Note: the PDK is modified. The flow below ran on ASAP7 with modified .lib files, in which the cells' delays, pin capacitances and power were randomly rescaled. The results are therefore not those of the original ASAP7. The other PDK files (.lef, .gds, wire RC) are unchanged.

--- src/rtl/nonce_scheduler_pkg.sv ---
// Shared miner definitions: field widths and scheduler FSM encoding.
package nonce_scheduler_pkg;
  localparam int NONCE_W    = 32;
  localparam int MIDSTATE_W = 256;
  localparam int DATA_W     = 96;

  typedef enum logic [1:0] {
    ST_IDLE  = 2'd0,
    ST_SPLIT = 2'd1,
    ST_START = 2'd2,
    ST_RUN   = 2'd3
  } sched_state_t;
endpackage

--- src/rtl/nonce_scheduler_gn_arbiter.sv ---
// Round-robin merge of per-core golden nonces into one valid/ready stream
// held in a single output register.
module gn_arbiter
  import nonce_scheduler_pkg::*;
#(
  parameter int NCORES = 4
) (
  input  logic                      i_clk,
  input  logic                      i_rst,
  input  logic                      i_abort,
  input  logic [NCORES-1:0]         i_core_found,
  input  logic [NONCE_W*NCORES-1:0] i_core_golden,
  output logic [NCORES-1:0]         o_core_ack,
  output logic                      o_gn_valid,
  output logic [NONCE_W-1:0]        o_gn_nonce,
  input  logic                      i_gn_ready
);
  localparam int PTR_W = (NCORES > 1) ? $clog2(NCORES) : 1;

  logic [PTR_W-1:0]   r_ptr;
  logic               r_valid;
  logic [NONCE_W-1:0] r_nonce;

  logic [PTR_W-1:0]   w_rot  [NCORES];
  logic [NONCE_W-1:0] w_gold [NCORES];
  logic [PTR_W-1:0]   w_grant;
  logic [PTR_W-1:0]   w_ptr_next;
  logic               w_hit;
  logic               w_take;

  genvar gi;
  generate
    for (gi = 0; gi < NCORES; gi++) begin : g_core
      assign w_rot[gi]  = PTR_W'((int'(r_ptr) + gi) % NCORES);
      assign w_gold[gi] = i_core_golden[gi*NONCE_W +: NONCE_W];
    end
  endgenerate

  // First requester scanning upward from the pointer, wrapping around.
  always_comb begin
    w_hit   = 1'b0;
    w_grant = '0;
    for (int k = 0; k < NCORES; k++) begin
      if (!w_hit && i_core_found[w_rot[k]]) begin
        w_hit   = 1'b1;
        w_grant = w_rot[k];
      end
    end
  end

  assign w_take     = w_hit && !i_abort && (!r_valid || i_gn_ready);
  assign w_ptr_next = (w_grant == PTR_W'(NCORES - 1)) ? '0 : w_grant + 1'b1;
  assign o_core_ack = i_abort ? i_core_found
                    : (w_take ? (NCORES'(1) << w_grant) : '0);

  always_ff @(posedge i_clk) begin
    if (i_rst) begin
      r_valid <= 1'b0;
      r_nonce <= '0;
      r_ptr   <= '0;
    end else if (w_take) begin
      r_valid <= 1'b1;
      r_nonce <= w_gold[w_grant];
      r_ptr   <= w_ptr_next;
    end else if (i_gn_ready) begin
      r_valid <= 1'b0;
    end
  end

  assign o_gn_valid = r_valid;
  assign o_gn_nonce = r_nonce;
endmodule

--- src/rtl/nonce_scheduler.sv ---
// Splits a job's nonce range across NCORES hasher cores, starts/aborts them,
// and merges their golden nonces into one output stream.
module nonce_scheduler
  import nonce_scheduler_pkg::*;
#(
  parameter  int LOG2_CORES = 2,
  localparam int NCORES     = 1 << LOG2_CORES
) (
  input  logic                      CLK,
  input  logic                      RST,
  input  logic                      job_valid,
  output logic                      job_ready,
  input  logic [MIDSTATE_W-1:0]     job_midstate,
  input  logic [DATA_W-1:0]         job_data,
  input  logic [NONCE_W-1:0]        job_noncemin,
  input  logic [NONCE_W-1:0]        job_noncemax,
  output logic [MIDSTATE_W-1:0]     core_midstate,
  output logic [DATA_W-1:0]         core_data,
  output logic [NCORES-1:0]         core_start,
  output logic [NCORES-1:0]         core_abort,
  output logic [NONCE_W*NCORES-1:0] core_nstart,
  output logic [NONCE_W*NCORES-1:0] core_nend,
  input  logic [NCORES-1:0]         core_busy,
  input  logic [NCORES-1:0]         core_found,
  input  logic [NONCE_W*NCORES-1:0] core_golden,
  output logic [NCORES-1:0]         core_ack,
  output logic                      gn_valid,
  output logic [NONCE_W-1:0]        gn_nonce,
  input  logic                      gn_ready,
  output logic                      job_done
);
  sched_state_t          r_state;
  logic [NONCE_W-1:0]    r_min, r_max;
  logic [MIDSTATE_W-1:0] r_midstate;
  logic [DATA_W-1:0]     r_data;
  logic [NCORES-1:0]     r_started, r_start;
  logic                  r_done, r_run_first;

  logic              w_xfer, w_abort, w_empty, w_single, w_quiet;
  logic [NONCE_W:0]  w_total, w_chunk;

  assign job_ready = (r_state == ST_IDLE) || (r_state == ST_RUN);
  assign w_xfer    = job_valid && job_ready;
  // Abort is combinational so it lands in the very cycle the new job is taken.
  assign w_abort   = w_xfer && (r_state == ST_RUN) && !RST;
  assign core_abort = {NCORES{w_abort}};

  assign w_total  = {1'b0, r_max} - {1'b0, r_min} + 33'd1;
  assign w_chunk  = w_total >> LOG2_CORES;
  assign w_empty  = r_min > r_max;
  assign w_single = (w_chunk == '0);
  assign w_quiet  = ((core_busy & r_started) == '0) && !(|core_found) && !gn_valid;

  genvar gi;
  generate
    for (gi = 0; gi < NCORES; gi++) begin : g_range
      logic [NONCE_W+4:0] w_off;
      logic [NONCE_W-1:0] w_s, w_e;
      logic [NONCE_W-1:0] r_nstart, r_nend;

      assign w_off = (NONCE_W + 5)'(gi) * {4'd0, w_chunk};

      always_comb begin
        w_s = r_min + w_off[NONCE_W-1:0];
        w_e = (gi == NCORES - 1) ? r_max : w_s + w_chunk[NONCE_W-1:0] - 1'b1;
        if (w_single) begin
          w_s = (gi == 0) ? r_min : '0;
          w_e = (gi == 0) ? r_max : '0;
        end
      end

      always_ff @(posedge CLK) begin
        if (RST) begin
          r_nstart <= '0;
          r_nend   <= '0;
        end else if (r_state == ST_SPLIT) begin
          r_nstart <= w_s;
          r_nend   <= w_e;
        end
      end

      assign core_nstart[gi*NONCE_W +: NONCE_W] = r_nstart;
      assign core_nend[gi*NONCE_W +: NONCE_W]   = r_nend;
    end
  endgenerate

  always_ff @(posedge CLK) begin
    if (RST) begin
      r_state     <= ST_IDLE;
      r_min       <= '0;
      r_max       <= '0;
      r_midstate  <= '0;
      r_data      <= '0;
      r_started   <= '0;
      r_start     <= '0;
      r_done      <= 1'b0;
      r_run_first <= 1'b0;
    end else begin
      r_start <= '0;
      r_done  <= 1'b0;
      if (w_xfer) begin
        r_min      <= job_noncemin;
        r_max      <= job_noncemax;
        r_midstate <= job_midstate;
        r_data     <= job_data;
        r_state    <= ST_SPLIT;
      end else begin
        case (r_state)
          ST_SPLIT: begin
            if (w_empty) begin
              r_started <= '0;
              r_done    <= 1'b1;
              r_state   <= ST_IDLE;
            end else begin
              r_started <= w_single ? NCORES'(1) : '1;
              r_start   <= w_single ? NCORES'(1) : '1;
              r_state   <= ST_START;
            end
          end
          ST_START: begin
            r_run_first <= 1'b1;
            r_state     <= ST_RUN;
          end
          ST_RUN: begin
            // Cores raise busy only the cycle after start, so skip the first RUN cycle.
            r_run_first <= 1'b0;
            if (!r_run_first && w_quiet) begin
              r_done  <= 1'b1;
              r_state <= ST_IDLE;
            end
          end
          default: r_state <= ST_IDLE;
        endcase
      end
    end
  end

  assign core_midstate = r_midstate;
  assign core_data     = r_data;
  assign core_start    = r_start;
  assign job_done      = r_done;

  gn_arbiter #(.NCORES(NCORES)) u_gn_arbiter (
    .i_clk         (CLK),
    .i_rst         (RST),
    .i_abort       (w_abort),
    .i_core_found  (core_found),
    .i_core_golden (core_golden),
    .o_core_ack    (core_ack),
    .o_gn_valid    (gn_valid),
    .o_gn_nonce    (gn_nonce),
    .i_gn_ready    (gn_ready)
  );
endmodule

--- config.mk ---
export PLATFORM = asap7
export DESIGN_NAME = nonce_scheduler
export DESIGN_NICKNAME = d
export VERILOG_FILES = /design/src/rtl/nonce_scheduler_pkg.sv /design/src/rtl/nonce_scheduler_gn_arbiter.sv /design/src/rtl/nonce_scheduler.sv
export SDC_FILE = /design/constraint.sdc
export NUM_CORES = 2
export LEC_CHECK = 0
export BC_NLDM_LIB_FILES = /design/modified/asap7sc7p5t_AO_RVT_FF_nldm_211120.lib /design/modified/asap7sc7p5t_INVBUF_RVT_FF_nldm_220122.lib /design/modified/asap7sc7p5t_OA_RVT_FF_nldm_211120.lib /design/modified/asap7sc7p5t_SIMPLE_RVT_FF_nldm_211120.lib /design/modified/asap7sc7p5t_SEQ_RVT_FF_nldm_220123.lib
export BUFFER_PORTS_ARGS = -buffer_cell BUFx3_ASAP7_75t_R
export CAP_MARGIN = 20
export CORE_ASPECT_RATIO = 1.2
export CORE_MARGIN = 1.5
export CORE_UTILIZATION = 27
export CORNER = BC
export CTS_CLUSTER_DIAMETER = 20
export DETAILED_ROUTE_END_ITERATION = 8
export GPL_TIMING_DRIVEN = 1
export PLACE_DENSITY = 0.51
export SETUP_SLACK_MARGIN = 40.0
export SLEW_MARGIN = 20
export SYNTH_ARGS = -nofsm -noshare
export SYNTH_HDL_FRONTEND = slang
export SYNTH_HIERARCHICAL = 1
export SYNTH_MINIMUM_KEEP_SIZE = 0
export SYNTH_SLANG_ARGS = --single-unit
--- constraint.sdc ---
# times in ps, capacitances in fF
create_clock -name CLK -period 854 [get_ports CLK]
set_input_delay 256.2 -clock CLK [delete_from_list [all_inputs] [get_ports CLK]]
set_output_delay 256.2 -clock CLK [all_outputs]
set_load 5 [all_outputs]
--- asap7_excerpts/config.mk ---
# Excerpt of asap7/config.mk
# The design's config.mk overrides what is set with ?=.
export DONT_USE_CELLS          = *x1p*_ASAP7* *xp*_ASAP7*
export DONT_USE_CELLS          += SDF* ICG*
export MIN_ROUTING_LAYER       ?= M2
export MIN_CLK_ROUTING_LAYER   ?= M4
export MAX_ROUTING_LAYER       ?= M7
--- asap7_excerpts/tech.lef ---
# Excerpt of asap7/lef/asap7_tech_1x_201209.lef
LAYER M2
  TYPE ROUTING ;
  DIRECTION HORIZONTAL ;
  WIDTH 0.018 ;
  PITCH 0.045 0.036 ;
END M2
LAYER M3
  TYPE ROUTING ;
  DIRECTION VERTICAL ;
  PITCH 0.036 ;
  WIDTH 0.018 ;
END M3
LAYER M4
  TYPE ROUTING ;
  DIRECTION HORIZONTAL ;
  PITCH 0.048 ;
  WIDTH 0.024 ;
END M4
LAYER M5
  TYPE ROUTING ;
  DIRECTION VERTICAL ;
  PITCH 0.048 ;
  WIDTH 0.024 ;
END M5
LAYER M6
  TYPE ROUTING ;
  DIRECTION HORIZONTAL ;
  PITCH 0.064 ;
  WIDTH 0.032 ;
END M6
LAYER M7
  TYPE ROUTING ;
  DIRECTION VERTICAL ;
  PITCH 0.064 ;
  WIDTH 0.032 ;
  TYPE ROUTING ;
  DIRECTION VERTICAL ;
END M7
# Excerpt of asap7/lef/asap7sc7p5t_28_R_1x_220121a.lef
SITE asap7sc7p5t
  CLASS CORE ;
  SIZE 0.054 BY 0.270 ;
END asap7sc7p5t
--- asap7_excerpts/setRC.tcl ---
# Excerpt of asap7/setRC.tcl
# kohm/um and fF/um, for estimates until the routed wires are extracted.
set_layer_rc -layer M2 -resistance 4.62311E-02 -capacitance 1.84542E-01
set_layer_rc -layer M3 -resistance 3.63251E-02 -capacitance 1.53955E-01
set_layer_rc -layer M4 -resistance 2.03083E-02 -capacitance 1.89434E-01
set_layer_rc -layer M5 -resistance 1.93005E-02 -capacitance 1.71593E-01
set_layer_rc -layer M6 -resistance 1.18619E-02 -capacitance 1.76146E-01
set_layer_rc -layer M7 -resistance 1.25311E-02 -capacitance 1.47030E-01
set_wire_rc -signal -resistance 3.23151E-02 -capacitance 1.73323E-01
set_wire_rc -clock -resistance 5.13971E-02 -capacitance 1.44549E-01
--- asap7_excerpts/modified/cells.lib ---
/* modified .lib (not the original values) */
/* An excerpt, not the whole library; the values are the modified ones that the flow read. It holds,
   for a selection of cell families, the type with the most total area after synthesis. Some cells
   of the worst setup path after layout are included. Some of that path's arcs have their delay
   table, with only the index points near the path's slews and loads. Where several tables fit an
   arc's edges, the slowest sets its delay; tables that set no delay on this path are left out. The
   other tables are samples, cut to their first index points. All files have the units and
   conditions of the first. Other cells, attributes and tables are omitted. */
/* /design/modified/asap7sc7p5t_AO_RVT_FF_nldm_211120.lib (modified) */
library (asap7sc7p5t_AO_RVT_FF_nldm_211120) {
  delay_model : table_lookup;
  capacitive_load_unit (1,ff);
  leakage_power_unit : "1pW";
  time_unit : "1ps";
  voltage_unit : "1V";
  input_threshold_pct_fall : 50;
  input_threshold_pct_rise : 50;
  nom_voltage : 0.77;
  output_threshold_pct_fall : 50;
  output_threshold_pct_rise : 50;
  slew_lower_threshold_pct_fall : 10;
  slew_lower_threshold_pct_rise : 10;
  slew_upper_threshold_pct_fall : 90;
  slew_upper_threshold_pct_rise : 90;
  lu_table_template (delay_template_7x7_x1) {
    variable_1 : input_net_transition;
    variable_2 : total_output_net_capacitance;
  }
  cell (AO21x1_ASAP7_75t_R) {
    area : 0.08748;
    leakage_power () {
      value : 116.461;
    }
    pin (Y) {
      direction : output;
      function : "(A1 * A2) + (B)";
    }
    pin (A1) {
      direction : input;
      capacitance : 0.564207;
    }
    pin (A2) {
      direction : input;
      capacitance : 0.577097;
    }
    pin (B) {
      direction : input;
      capacitance : 0.577361;
    }
  }
  cell (AO32x1_ASAP7_75t_R) {
    area : 0.11664;
    pin (Y) {
      direction : output;
      function : "(A1 * A2 * A3) + (B1 * B2)";
      timing () {
        related_pin : "B2";
        timing_sense : positive_unate;
        timing_type : combinational;
        when : "(A1 * A2 * !A3 * B1)";
        cell_rise (delay_template_7x7_x1) {
          index_1 ("5, 10, 20");
          index_2 ("0.72, 1.44, 2.88, 5.76");
          values ( \
            "9.99468, 11.6606, 14.4479, 19.34", \
            "10.5508, 12.2149, 15.0001, 19.8946", \
            "11.6097, 13.278, 16.0654, 20.9747" \
          );
        }
      }
    }
    pin (A1) {
      direction : input;
      capacitance : 0.505899;
    }
    pin (A2) {
      direction : input;
      capacitance : 0.427461;
    }
    pin (A3) {
      direction : input;
      capacitance : 0.470878;
    }
    pin (B1) {
      direction : input;
      capacitance : 0.442177;
    }
    pin (B2) {
      direction : input;
      capacitance : 0.403211;
    }
  }
}
/* /design/modified/asap7sc7p5t_INVBUF_RVT_FF_nldm_220122.lib (modified) */
library (asap7sc7p5t_INVBUF_RVT_FF_nldm_211120) {
  lu_table_template (delay_template_7x7_x1) {
    variable_1 : input_net_transition;
    variable_2 : total_output_net_capacitance;
  }
  power_lut_template (power_template_7x7_x1) {
    variable_1 : input_transition_time;
    variable_2 : total_output_net_capacitance;
  }
  cell (BUFx2_ASAP7_75t_R) {
    area : 0.0729;
    leakage_power () {
      value : 74.8016;
    }
    pin (Y) {
      direction : output;
      function : "A";
      internal_power () {
        related_pin : "A";
        rise_power (power_template_7x7_x1) {
          index_1 ("5, 10");
          index_2 ("1.44, 2.88, 5.76");
          values ( \
            "0.378516, 0.39579, 0.414123", \
            "0.367186, 0.382227, 0.39968" \
          );
        }
      }
    }
    pin (A) {
      direction : input;
      capacitance : 0.438552;
    }
  }
  cell (BUFx3_ASAP7_75t_R) {
    area : 0.08748;
    pin (Y) {
      direction : output;
      function : "A";
      timing () {
        related_pin : "A";
        timing_sense : positive_unate;
        timing_type : combinational;
        cell_fall (delay_template_7x7_x1) {
          index_1 ("10, 20, 40");
          index_2 ("5.76, 11.52");
          values ( \
            "16.1183, 20.3899", \
            "18.8644, 23.1475", \
            "23.1655, 27.5328" \
          );
        }
      }
    }
    pin (A) {
      direction : input;
      capacitance : 0.52707;
    }
  }
  cell (INVx1_ASAP7_75t_R) {
    area : 0.04374;
    leakage_power () {
      value : 35.5517;
    }
    pin (Y) {
      direction : output;
      function : "!A";
      timing () {
        related_pin : "A";
        timing_sense : negative_unate;
        timing_type : combinational;
        cell_rise (delay_template_7x7_x1) {
          index_1 ("10, 20");
          index_2 ("1.44, 2.88, 5.76");
          values ( \
            "6.84248, 9.8188, 15.7465", \
            "9.01259, 12.538, 18.4688" \
          );
        }
      }
    }
    pin (A) {
      direction : input;
      capacitance : 0.758925;
    }
  }
}
/* /design/modified/asap7sc7p5t_OA_RVT_FF_nldm_211120.lib (modified) */
library (asap7sc7p5t_OA_RVT_FF_nldm_211120) {
  lu_table_template (delay_template_7x7_x1) {
    variable_1 : input_net_transition;
    variable_2 : total_output_net_capacitance;
  }
  power_lut_template (power_template_7x7_x1) {
    variable_1 : input_transition_time;
    variable_2 : total_output_net_capacitance;
  }
  cell (OA211x2_ASAP7_75t_R) {
    area : 0.11664;
    leakage_power () {
      value : 94.4882;
    }
    pin (Y) {
      direction : output;
      function : "(A1 * B * C) + (A2 * B * C)";
      internal_power () {
        related_pin : "C";
        when : "(!A1 * A2 * B)";
        rise_power (power_template_7x7_x1) {
          index_1 ("5, 10");
          index_2 ("1.44, 2.88, 5.76");
          values ( \
            "0.423274, 0.434339, 0.451371", \
            "0.419349, 0.43004, 0.447218" \
          );
        }
      }
    }
    pin (A1) {
      direction : input;
      capacitance : 0.465403;
    }
    pin (A2) {
      direction : input;
      capacitance : 0.49056;
    }
    pin (B) {
      direction : input;
      capacitance : 0.375835;
    }
    pin (C) {
      direction : input;
      capacitance : 0.384644;
    }
  }
  cell (OA221x2_ASAP7_75t_R) {
    area : 0.23328;
    pin (Y) {
      direction : output;
      function : "(A1 * B1 * C) + (A1 * B2 * C) + (A2 * B1 * C) + (A2 * B2 * C)";
      timing () {
        related_pin : "A2";
        timing_sense : positive_unate;
        timing_type : combinational;
        when : "(!A1 * B1 * B2 * C)";
        cell_fall (delay_template_7x7_x1) {
          index_1 ("5, 10, 20, 40");
          index_2 ("2.88, 5.76");
          values ( \
            "22.4362, 25.8583", \
            "23.4037, 26.8171", \
            "25.5648, 29.0022", \
            "30.4651, 33.8774" \
          );
        }
      }
    }
    pin (A1) {
      direction : input;
      capacitance : 0.827144;
    }
    pin (A2) {
      direction : input;
      capacitance : 0.881509;
    }
    pin (B1) {
      direction : input;
      capacitance : 0.810744;
    }
    pin (B2) {
      direction : input;
      capacitance : 0.867723;
    }
    pin (C) {
      direction : input;
      capacitance : 0.847615;
    }
  }
}
/* /design/modified/asap7sc7p5t_SIMPLE_RVT_FF_nldm_211120.lib (modified) */
library (asap7sc7p5t_SIMPLE_RVT_FF_nldm_250407) {
  lu_table_template (delay_template_7x7) {
    variable_1 : input_net_transition;
    variable_2 : total_output_net_capacitance;
  }
  cell (AND2x2_ASAP7_75t_R) {
    area : 0.08748;
    cell_leakage_power : 104.184;
    leakage_power () {
      value : 104.184;
    }
    pin (Y) {
      direction : output;
      function : "(A * B)";
    }
    pin (A) {
      direction : input;
      capacitance : 0.548561;
    }
    pin (B) {
      direction : input;
      capacitance : 0.559701;
    }
  }
  cell (AND3x1_ASAP7_75t_R) {
    area : 0.08748;
    pin (Y) {
      direction : output;
      function : "(A * B * C)";
      timing () {
        related_pin : "A";
        timing_sense : positive_unate;
        timing_type : combinational;
        cell_rise (delay_template_7x7) {
          index_1 ("5, 10");
          index_2 ("0.72, 1.44, 2.88, 5.76");
          values ( \
            "17.1568, 19.9452, 24.7066, 33.2602", \
            "18.5246, 21.2975, 26.0515, 34.6185" \
          );
        }
      }
    }
    pin (A) {
      direction : input;
      capacitance : 0.633722;
    }
    pin (B) {
      direction : input;
      capacitance : 0.594074;
    }
    pin (C) {
      direction : input;
      capacitance : 0.626054;
    }
  }
  cell (FAx1_ASAP7_75t_R) {
    area : 0.20412;
    pin (CON) {
      direction : output;
      function : "(!A * !B) + (!A * !CI) + (!B * !CI)";
    }
    pin (SN) {
      direction : output;
      function : "(A * B * !CI) + (A * !B * CI) + (!A * B * CI) + (!A * !B * !CI)";
      timing () {
        related_pin : "CON";
        timing_sense : negative_unate;
        timing_type : combinational_fall;
        when : "(A * B * !CI)";
        cell_fall (delay_template_7x7) {
          index_1 ("40, 80, 160");
          index_2 ("0.72, 1.44");
          values ( \
            "15.3496, 19.7961", \
            "19.1122, 25.0122", \
            "23.3626, 31.1698" \
          );
        }
      }
    }
    pin (A) {
      direction : input;
      capacitance : 2.08415;
    }
    pin (B) {
      direction : input;
      capacitance : 2.28682;
    }
    pin (CI) {
      direction : input;
      capacitance : 1.68432;
    }
  }
  cell (MAJx2_ASAP7_75t_R) {
    area : 0.13122;
    cell_leakage_power : 226.375;
    leakage_power () {
      value : 226.375;
    }
    pin (Y) {
      direction : output;
      function : "(A * B) + (A * C) + (B * C)";
    }
    pin (A) {
      direction : input;
      capacitance : 0.673291;
    }
    pin (B) {
      direction : input;
      capacitance : 1.27571;
    }
    pin (C) {
      direction : input;
      capacitance : 1.0986;
    }
  }
  cell (NAND2x1_ASAP7_75t_R) {
    area : 0.08748;
    cell_leakage_power : 98.5808;
    leakage_power () {
      value : 98.5808;
    }
    pin (Y) {
      direction : output;
      function : "(!A) + (!B)";
      timing () {
        related_pin : "A";
        timing_sense : negative_unate;
        timing_type : combinational;
        cell_rise (delay_template_7x7) {
          index_1 ("5, 10");
          index_2 ("0.72, 1.44");
          values ( \
            "6.2815, 7.90333", \
            "7.60912, 9.24064" \
          );
        }
      }
    }
    pin (A) {
      direction : input;
      capacitance : 0.906343;
    }
    pin (B) {
      direction : input;
      capacitance : 0.907662;
    }
  }
  cell (NOR2x1_ASAP7_75t_R) {
    area : 0.08748;
    cell_leakage_power : 61.9284;
    leakage_power () {
      value : 61.9284;
    }
    pin (Y) {
      direction : output;
      function : "(!A * !B)";
      timing () {
        related_pin : "A";
        timing_sense : negative_unate;
        timing_type : combinational;
        cell_fall (delay_template_7x7) {
          index_1 ("10, 20, 40, 80");
          index_2 ("1.44, 2.88, 5.76");
          values ( \
            "11.7153, 15.6643, 23.3958", \
            "14.8802, 19.2476, 27.0265", \
            "19.2292, 24.9051, 34.1629", \
            "24.9931, 32.4869, 44.6332" \
          );
        }
      }
    }
    pin (A) {
      direction : input;
      capacitance : 1.05676;
    }
    pin (B) {
      direction : input;
      capacitance : 1.07106;
    }
  }
  cell (OR3x1_ASAP7_75t_R) {
    area : 0.08748;
    cell_leakage_power : 113.578;
    leakage_power () {
      value : 113.578;
    }
    pin (Y) {
      direction : output;
      function : "(A) + (B) + (C)";
    }
    pin (A) {
      direction : input;
      capacitance : 0.614473;
    }
    pin (B) {
      direction : input;
      capacitance : 0.576396;
    }
    pin (C) {
      direction : input;
      capacitance : 0.607492;
    }
  }
  cell (OR5x1_ASAP7_75t_R) {
    area : 0.11664;
    pin (Y) {
      direction : output;
      function : "(A) + (B) + (C) + (D) + (E)";
      timing () {
        related_pin : "D";
        timing_sense : positive_unate;
        timing_type : combinational;
        cell_fall (delay_template_7x7) {
          index_1 ("5, 10, 20, 40");
          index_2 ("0.72, 1.44");
          values ( \
            "19.8499, 21.8817", \
            "20.4472, 22.4803", \
            "21.5053, 23.5383", \
            "23.2909, 25.3424" \
          );
        }
      }
    }
    pin (A) {
      direction : input;
      capacitance : 0.5333;
    }
    pin (B) {
      direction : input;
      capacitance : 0.491129;
    }
    pin (C) {
      direction : input;
      capacitance : 0.489246;
    }
    pin (D) {
      direction : input;
      capacitance : 0.489627;
    }
    pin (E) {
      direction : input;
      capacitance : 0.52795;
    }
  }
  cell (XNOR2x2_ASAP7_75t_R) {
    area : 0.16038;
    cell_leakage_power : 230.004;
    leakage_power () {
      value : 230.004;
    }
    pin (Y) {
      direction : output;
      function : "(A * B) + (!A * !B)";
      timing () {
        related_pin : "B";
        timing_sense : non_unate;
        timing_type : combinational;
        cell_rise (delay_template_7x7) {
          index_1 ("5, 10");
          index_2 ("1.44, 2.88");
          values ( \
            "21.7, 24.1322", \
            "23.2704, 25.6951" \
          );
        }
      }
    }
    pin (A) {
      direction : input;
      capacitance : 0.941549;
    }
    pin (B) {
      direction : input;
      capacitance : 0.882476;
    }
  }
}
/* /design/modified/asap7sc7p5t_SEQ_RVT_FF_nldm_220123.lib (modified) */
library (asap7sc7p5t_SEQ_RVT_FF_nldm_220123) {
  lu_table_template (delay_template_7x7) {
    variable_1 : input_net_transition;
    variable_2 : total_output_net_capacitance;
  }
  power_lut_template (passive_power_template_7x1) {
    variable_1 : input_transition_time;
  }
  cell (DFFHQNx1_ASAP7_75t_R) {
    area : 0.2916;
    leakage_power () {
      value : 161.247;
    }
    pin (QN) {
      direction : output;
      function : "IQN";
      timing () {
        related_pin : "CLK";
        timing_sense : non_unate;
        timing_type : rising_edge;
        cell_rise (delay_template_7x7) {
          index_1 ("10, 20");
          index_2 ("11.52, 23.04");
          values ( \
            "41.5084, 59.7453", \
            "43.0475, 61.29" \
          );
        }
      }
    }
    pin (CLK) {
      direction : input;
      capacitance : 0.563771;
      internal_power () {
        when : "(!D * !QN)";
        fall_power (passive_power_template_7x1) {
          index_1 ("5, 10");
          values ( \
            "1.01461, 1.00642" \
          );
        }
      }
    }
    pin (D) {
      direction : input;
      capacitance : 0.671058;
    }
    ff (IQN,IQNN) {
      clocked_on : "CLK";
      next_state : "!D";
    }
  }
}
Results with the modified .lib:
# Yosys cells after proc, flatten, opt, wreduce, memory -nomap -nowiden
# Index checks and enable logic that the tools add are counted.
# op_classes
reduce_logical	31
muxes	41
mul	1
n_lt_le_gt_ge	6
add_sub_neg	14
shift	1
bitwise_logic	4
eq_ne	6
# ops
cell	n
2-to-1 mux 32 bit	9
adder 32 x 31 -> 32 bit	3
subtractor 32 x 1 -> 32 bit, second input constant	3
adder 32 bit	2
binary-select mux 32 bit (select 2 bit)	1
adder 33 x 1 -> 33 bit, second input constant	1
zero test 33 bit	1
subtractor 32 x 32 -> 33 bit	1
greater-than comparator 32 bit	1
multiplier 2 x 31 -> 32 bit, first input constant	1
2-to-1 mux 4 bit	4
2-to-1 mux 2 bit	7
2-to-1 mux 1 bit	13
less-than comparator 2 x 3 -> 1 bit, second input constant	4
logical AND 1 bit	11
binary-select mux 1 bit (select 2 bit)	4
zero test 1 bit	8
equality test 2 bit, second input constant	3
one-hot mux 2 bit (3 select lines)	1
adder 2 x 1 -> 2 bit, second input constant	2
adder 2 bit, second input constant	2
AND 4 bit	1
zero test 4 bit	1
one-hot mux 1 bit (2 select lines)	2
other kinds (14)	18
# word_totals
output_inout_bits	655
ff_bits	719
wordCells	125

# Depth between registers and ports, before layout
# logic_depth
ltp_word	16
depth_mapped	35

# Hierarchy
# The synthesis kept the hierarchy.
# by_module_without_submodules
mod	cells_each	n_inst	area_each_um2	seq_area_each_um2
nonce_scheduler	5733	1	689.284	197.996
gn_arbiter	349	1	42.049	10.206

# Worst setup path before layout
# Ideal clock, no wire load.
# synth_path
kind	reg2reg
startpoint	register r_min[6]
endpoint	register g_range[3].r_nstart[30]
arrival_time_ps	691.1
setup_time_ps	9.0
t_required_ps	845.0
path_buffers	2
slack_ps	153.9
period_less_slack_ps	700.1
path_stages_with_launch	33
cell_sequence	DFFHQNx1 -> BUFx2 -> INVx1 -> FAx1 -> BUFx2 -> INVx1 -> AOI21x1 -> OA211x2 -> OA21x2 -> OR3x1 -> AND2x2 -> INVx1 -> FAx1 -> XOR2x2 -> OR3x1 -> AO211x2 -> AOI21x1 -> OR3x1 -> MAJx2 -> AOI21x1 -> AO221x1 -> AND3x1 -> MAJx2 -> AOI21x1 -> MAJx2 -> OA221x2 -> OR5x1 -> AND4x1 -> MAJx2 -> MAJx2 -> MAJx2 -> XNOR2x2 -> AO32x1
# synth_via
elab_chain_cells	5
# synth_lines
element	line_no	text
start, declared	nonce_scheduler.sv:33	logic [NONCE_W-1:0] r_min, r_max;
start signal, assigned	nonce_scheduler.sv:102	r_min <= job_noncemin;
subtractor 32 x 32 -> 33 bit	nonce_scheduler.sv:48	assign w_total = {1'b0, r_max} - {1'b0, r_min} + 33'd1;
adder 33 x 1 -> 33 bit	nonce_scheduler.sv:48	
multiplier 2 x 31 -> 32 bit	nonce_scheduler.sv:61	assign w_off = (NONCE_W + 5)'(gi) * {4'd0, w_chunk};
adder 32 bit	nonce_scheduler.sv:64	w_s = r_min + w_off[NONCE_W-1:0];
2-to-1 mux 32 bit *	nonce_scheduler.sv:66	if (w_single) begin
end signal, assigned	nonce_scheduler.sv:77	r_nstart <= w_s;
end, declared	nonce_scheduler.sv:59	logic [NONCE_W-1:0] r_nstart, r_nend;
# Mark *: on every way between the ends. The rest lies on a longest branch, timed or not.
# A chain may end at the register's enable or synchronous reset.

# Worst setup path in the final report
# layout_path
startpoint	register r_min[9]
endpoint	register g_range[3].r_nstart[30]
# Same word-level chain as after synthesis.

# Use of the excerpt's cells after synthesis
# synth_cell_usage
cell	n	area_um2
DFFHQNx1	714	208.202
OA211x2	610	71.150
BUFx2	877	63.933
AO21x1	694	60.711
XNOR2x2	325	52.124
INVx1	817	35.736
AND2x2	217	18.983
AO32x1	154	17.963
NAND2x1	194	16.971
MAJx2	103	13.516
AND3x1	122	10.673
OR3x1	122	10.673
FAx1	48	9.798
NOR2x1	84	7.348
OA221x2	8	1.866
OR5x1	14	1.633
BUFx3	4	0.350
other types (38)	975	129.704
all cells	6082	731.333

# Slew, load and delay along the final worst setup path
# Extracted parasitics: loads include the wires, and delays are computed at the effective capacitance, not at the whole load.
# layout_launch
kind	reg2reg
launch_clock_arrival_ps	66.5
# layout_arcs
cell	arc	edge_in_out	wire_delay_in_ps	input_transition_ps	fanout	output_load_fF	cell_delay_ps
DFFHQNx1	CLK->QN	rise->rise	0.0	13.0	13	16.44	46.6
AND2x2	B->Y	rise->rise	6.5	69.5	2	1.35	27.2
INVx1	A->Y	rise->fall	0.0	10.3	2	2.43	8.0
FAx1	CI->CON	fall->rise	0.1	11.4	2	1.85	23.7
FAx1	CON->SN	rise->fall	0.0	42.9	1	0.66	15.2
BUFx3	A->Y	fall->fall	0.1	23.4	11	10.03	21.7
INVx1	A->Y	fall->rise	1.1	20.0	5	5.26	17.2
AO211x2	B->Y	rise->rise	0.4	27.7	3	2.11	14.9
AO32x1	B2->Y	rise->rise	0.2	7.4	6	5.59	18.8
NOR2x1	A->Y	rise->fall	1.1	23.9	2	1.52	15.9
AND3x1	C->Y	fall->fall	0.1	17.4	11	10.28	38.5
OR3x1	B->Y	fall->fall	2.3	62.0	4	2.94	23.1
[12 not listed]	n/a	n/a	n/a	n/a	n/a	n/a	n/a
AND3x1	A->Y	rise->rise	0.1	6.9	2	2.14	22.7
MAJx2	C->Y	rise->rise	0.1	18.7	1	1.13	21.5
AOI21x1	A2->Y	rise->fall	0.1	9.3	2	2.23	5.9
MAJx2	C->Y	fall->fall	0.2	11.3	2	2.25	24.9
OA221x2	A2->Y	fall->fall	0.5	14.8	3	3.14	24.4
OR5x1	D->Y	fall->fall	0.9	11.7	1	0.83	20.9
AND4x1	C->Y	fall->fall	0.1	7.8	1	2.44	17.8
MAJx2	C->Y	fall->fall	0.7	16.4	2	2.18	26.2
MAJx2	C->Y	fall->fall	0.2	14.0	1	1.23	23.7
MAJx2	C->Y	fall->fall	0.1	12.0	1	0.84	22.5
XNOR2x2	B->Y	fall->rise	0.1	9.2	1	0.65	21.7
AO32x1	B2->Y	rise->rise	0.1	6.9	1	0.74	10.2
# layout_path_end
arrival_time_ps	827.6
t_required_ps	913.3
slack_ps	85.8

Results with the modified .lib:
==> reports/summary.txt <==
Post-Syn Nets = 6686
setup tns final = 0 ps
Top FF cell, synth = DFFHQNx1
Post-synth ARST share = 0%
Pint = 8.81 mW
Clock Power Share = 16.5%
# DRC = 0
number of setup violations in the final report = 0
RSZ-0062 raised after global routing = false
share of the synthesized area in the top cell type = 28.5%
Core Rows = 210
Commonest cells post-synth = BUFx2, INVx1, DFFHQNx1
Synth cell types = 55
Antenna Nets Post-Route = 0
pre-CTS setup slack = -8.59 ps
synthesized area per cell = 0.120 µm²
Post-Syn Area = 731 µm²
startpoint type of the worst setup path = flop
Ys Warns = 33
Chip Height = 60.0 µm
critical path's most frequent cell = MAJx2
nets = 7116
initial core utilization = 27.2%
CTS clk-pin slew, worst paths = 13 ps
crit path time final = 768 ps
Slew Limit Fails = 0
Vias/cell = 8.59
cts bufs inserted = 53
sequential share of power = 18.1%
wl on M2 = 10400 µm
I/O pin cnt = 1211
Seq/Total Area, Yosys = 28.5%
M3 wire length = 14000 µm
Switch Pwr = 3.86 mW
GRT Total Usage = 11.3%
combinational share of power = 65.5%
Congestion Overflow GR = 0
crit-path max FO = 13
HPWL after DPL = 24100 µm
Final Power = 12.7 mW
share of cells above drive strength 1 = 46.9%
PnR worst setup slack = 85.8 ps
worst r2r path cells = 33
CTS Sinks = 714
Leakage = 630 nW
cells after synthesis = 6082
Detailed Route WL = 30200 µm
max_slew headroom = 26.3%
Final Wtd Congestion = 0.667
WP data arrival = 828 ps
drt wl/cell = 4.26 µm
first-pass GRT wire length = 40000 µm
synth top area cells = DFFHQNx1, OA211x2, BUFx2, AO21x1, XNOR2x2
Req. time, crit path = 913 ps
Switching Fraction = 30.5%
CTS Hold Bufs = 0
PwrDens = 15400 mW/mm²
most frequent cell after synthesis = BUFx2
Initial DRT Pass Iterations = 4
worst-skew pair later-pin latency = 70 ps
Crit Path Category = flop to flop
Max Clock Skew = 12.3 ps
max cap viols = 0
Die ar. = 0.00303 mm²
Core ar. = 0.00269 mm²
P&R area growth vs syn = 12.7%
CTS max path bufs = 3
vias post-DR = 60792
Iter 0 DRT Violations = 1413
PortBufs = 1210
CP max stage cell = FAx1
vias in the first global route = 52413
Slew @ Worst Pin = 236 ps
largest net degree at the start of global routing = 172
CTS tree = built
Synth area leader = DFFHQNx1
fmax = 1.30 GHz
Hold Vio Cnt, Final = 0
hold crit path type = flop to flop
H-tree Lvls = 2
routed wl M4 = 4140 µm
Max IR drop VDD = 5130 µV
n_diodes = 0
die width = 50.5 µm
crit share post-route = 90.0%
hold slack = 21.5 ps
crit end category = flop
Seq cells post-synth = 714
Max stage delay on crit path = 66 ps
Hold Crit Depth = 1
status = completed
root buf cell = BUFx16f
## cells in the final DEF, fill, tap and decap left out, types with 24 or more instances in the layout
cell type  netlist  layout
OR3x1          122     122
DFFHQNx1       714     714
AO221x1         38      38
AO211x2         24      24
AND4x1          57      57
AO21x1         694     693
AO22x1          38      38
BUFx3            4    1242
OR2x2           77      77
OAI22x1         81      81
BUFx24           0      49
OA21x2         163     163
XNOR2x2        325     325
OR4x1           61      61
OA211x2        610     610
NAND3x1         31      31
FAx1            48      48
AO32x1         154     154
NOR2x1          84      84
INVx1          817     816
AOI21x1         57      57
AO221x2         31      31
OAI21x1         63      63
NAND2x1        194     192
AND3x1         122     121
MAJx2          103     103
XOR2x2          72      72
AND2x2         217     216
## layer usage
layer / GRT usage [%] / vias to the layer above / share of wire, %
M1: - / 21508 / -
M2: 22.5 / 34182 / 34
M3: 22.5 / 4329 / 46
M4: 6.68 / 749 / 14
M5: 3.60 / 22 / 5.3
M6: 0 / 2 / 0.063
M7: 0 / - / 0
## registers in the layout (all words and copies together), names as in the netlist
signal,cells
u_gn_arbiter/o_gn_valid,1
r_run_first,1
u_gn_arbiter/r_ptr,2
r_state,2
r_max,32
r_min,32
core_start,2
r_started,2
job_done,1
u_gn_arbiter/o_gn_nonce,32
g_range.r_nstart,127
core_midstate,256
g_range.r_nend,128
core_data,96
## worst paths after layout
check,from,to,slack [ps]
worst max-delay path,r_min[9]$_SDFFE_PP0P_,g_range[3].r_nstart[30]$_SDFFE_PP0P_,86
worst min-delay path,g_range[1].r_nend[4]$_SDFFE_PP0P_,g_range[1].r_nend[4]$_SDFFE_PP0P_,22
worst max register to register,r_min[9]$_SDFFE_PP0P_,g_range[3].r_nstart[30]$_SDFFE_PP0P_,86
worst min register to register,g_range[1].r_nend[4]$_SDFFE_PP0P_,g_range[1].r_nend[4]$_SDFFE_PP0P_,22
## timing repair
action / 4_1_cts / 5_1_grt
setup endpoints to repair: 2 / 0
setup buffers: 4 / 0
resized for setup: 0 / 0
## power groups by stage
stage / combinational, mW / sequential, mW / clock [mW]
6_report: 8.30 / 2.29 / 2.09
5_1_grt: 8.53 / 2.30 / 2.14
4_1_cts: 8.29 / 2.29 / 2.11
3_5_place_dp: 8.27 / 2.34 / 0
3_3_place_gp: 8.25 / 2.34 / 0
2_1_floorplan: 7.22 / 2.30 / 0
## layout make-up
| class | instances | area (µm²) |
|---|---|---|
| fillers | 12408 | 1870 |
| multi-input cells | 3657 | 422 |
| clock inverters | 28 | 4.11 |
| well taps | 526 | 15.3 |
| repair buffers | 1264 | 113 |
| flip-flops and latches | 714 | 208 |
| clock buffers | 67 | 25.1 |
| inverters | 822 | 36.1 |
## worst max-delay path, delay by kind of cell, from the launching register on
family	cells	cell delay [ps]
AOI/OAI and AO/OA	10	125
xor gates and xnor gates	1	22
adders and majority gates	8	248
buffers and inverters	4	62
DFF	1	47
and+or+nand+nor	10	237
## through the flow
step | util, % | instance area, µm² | cells
after floorplan | - | 731 | 6082
after global placement | 29.4 | 792 | 6971
after detailed placement | 29.4 | 792 | 6971
after CTS | 30.5 | 821 | 7070
after global routing | 30.6 | 824 | 7078
final | 30.6 | 824 | 7078
## cell families after synthesis
logic type / Yosys count / synth area share (%)
AO/OA/AOI/OAI: 2073 / 32.3
XOR/XNOR: 402 / 8.83
adder cells (fa/ha/maj): 151 / 3.19
buffers and inverters: 1711 / 13.9
flip-flops: 714 / 28.5
AND/OR/NAND/NOR: 1031 / 13.3
Note: power is estimated with default switching activity, not from simulation.
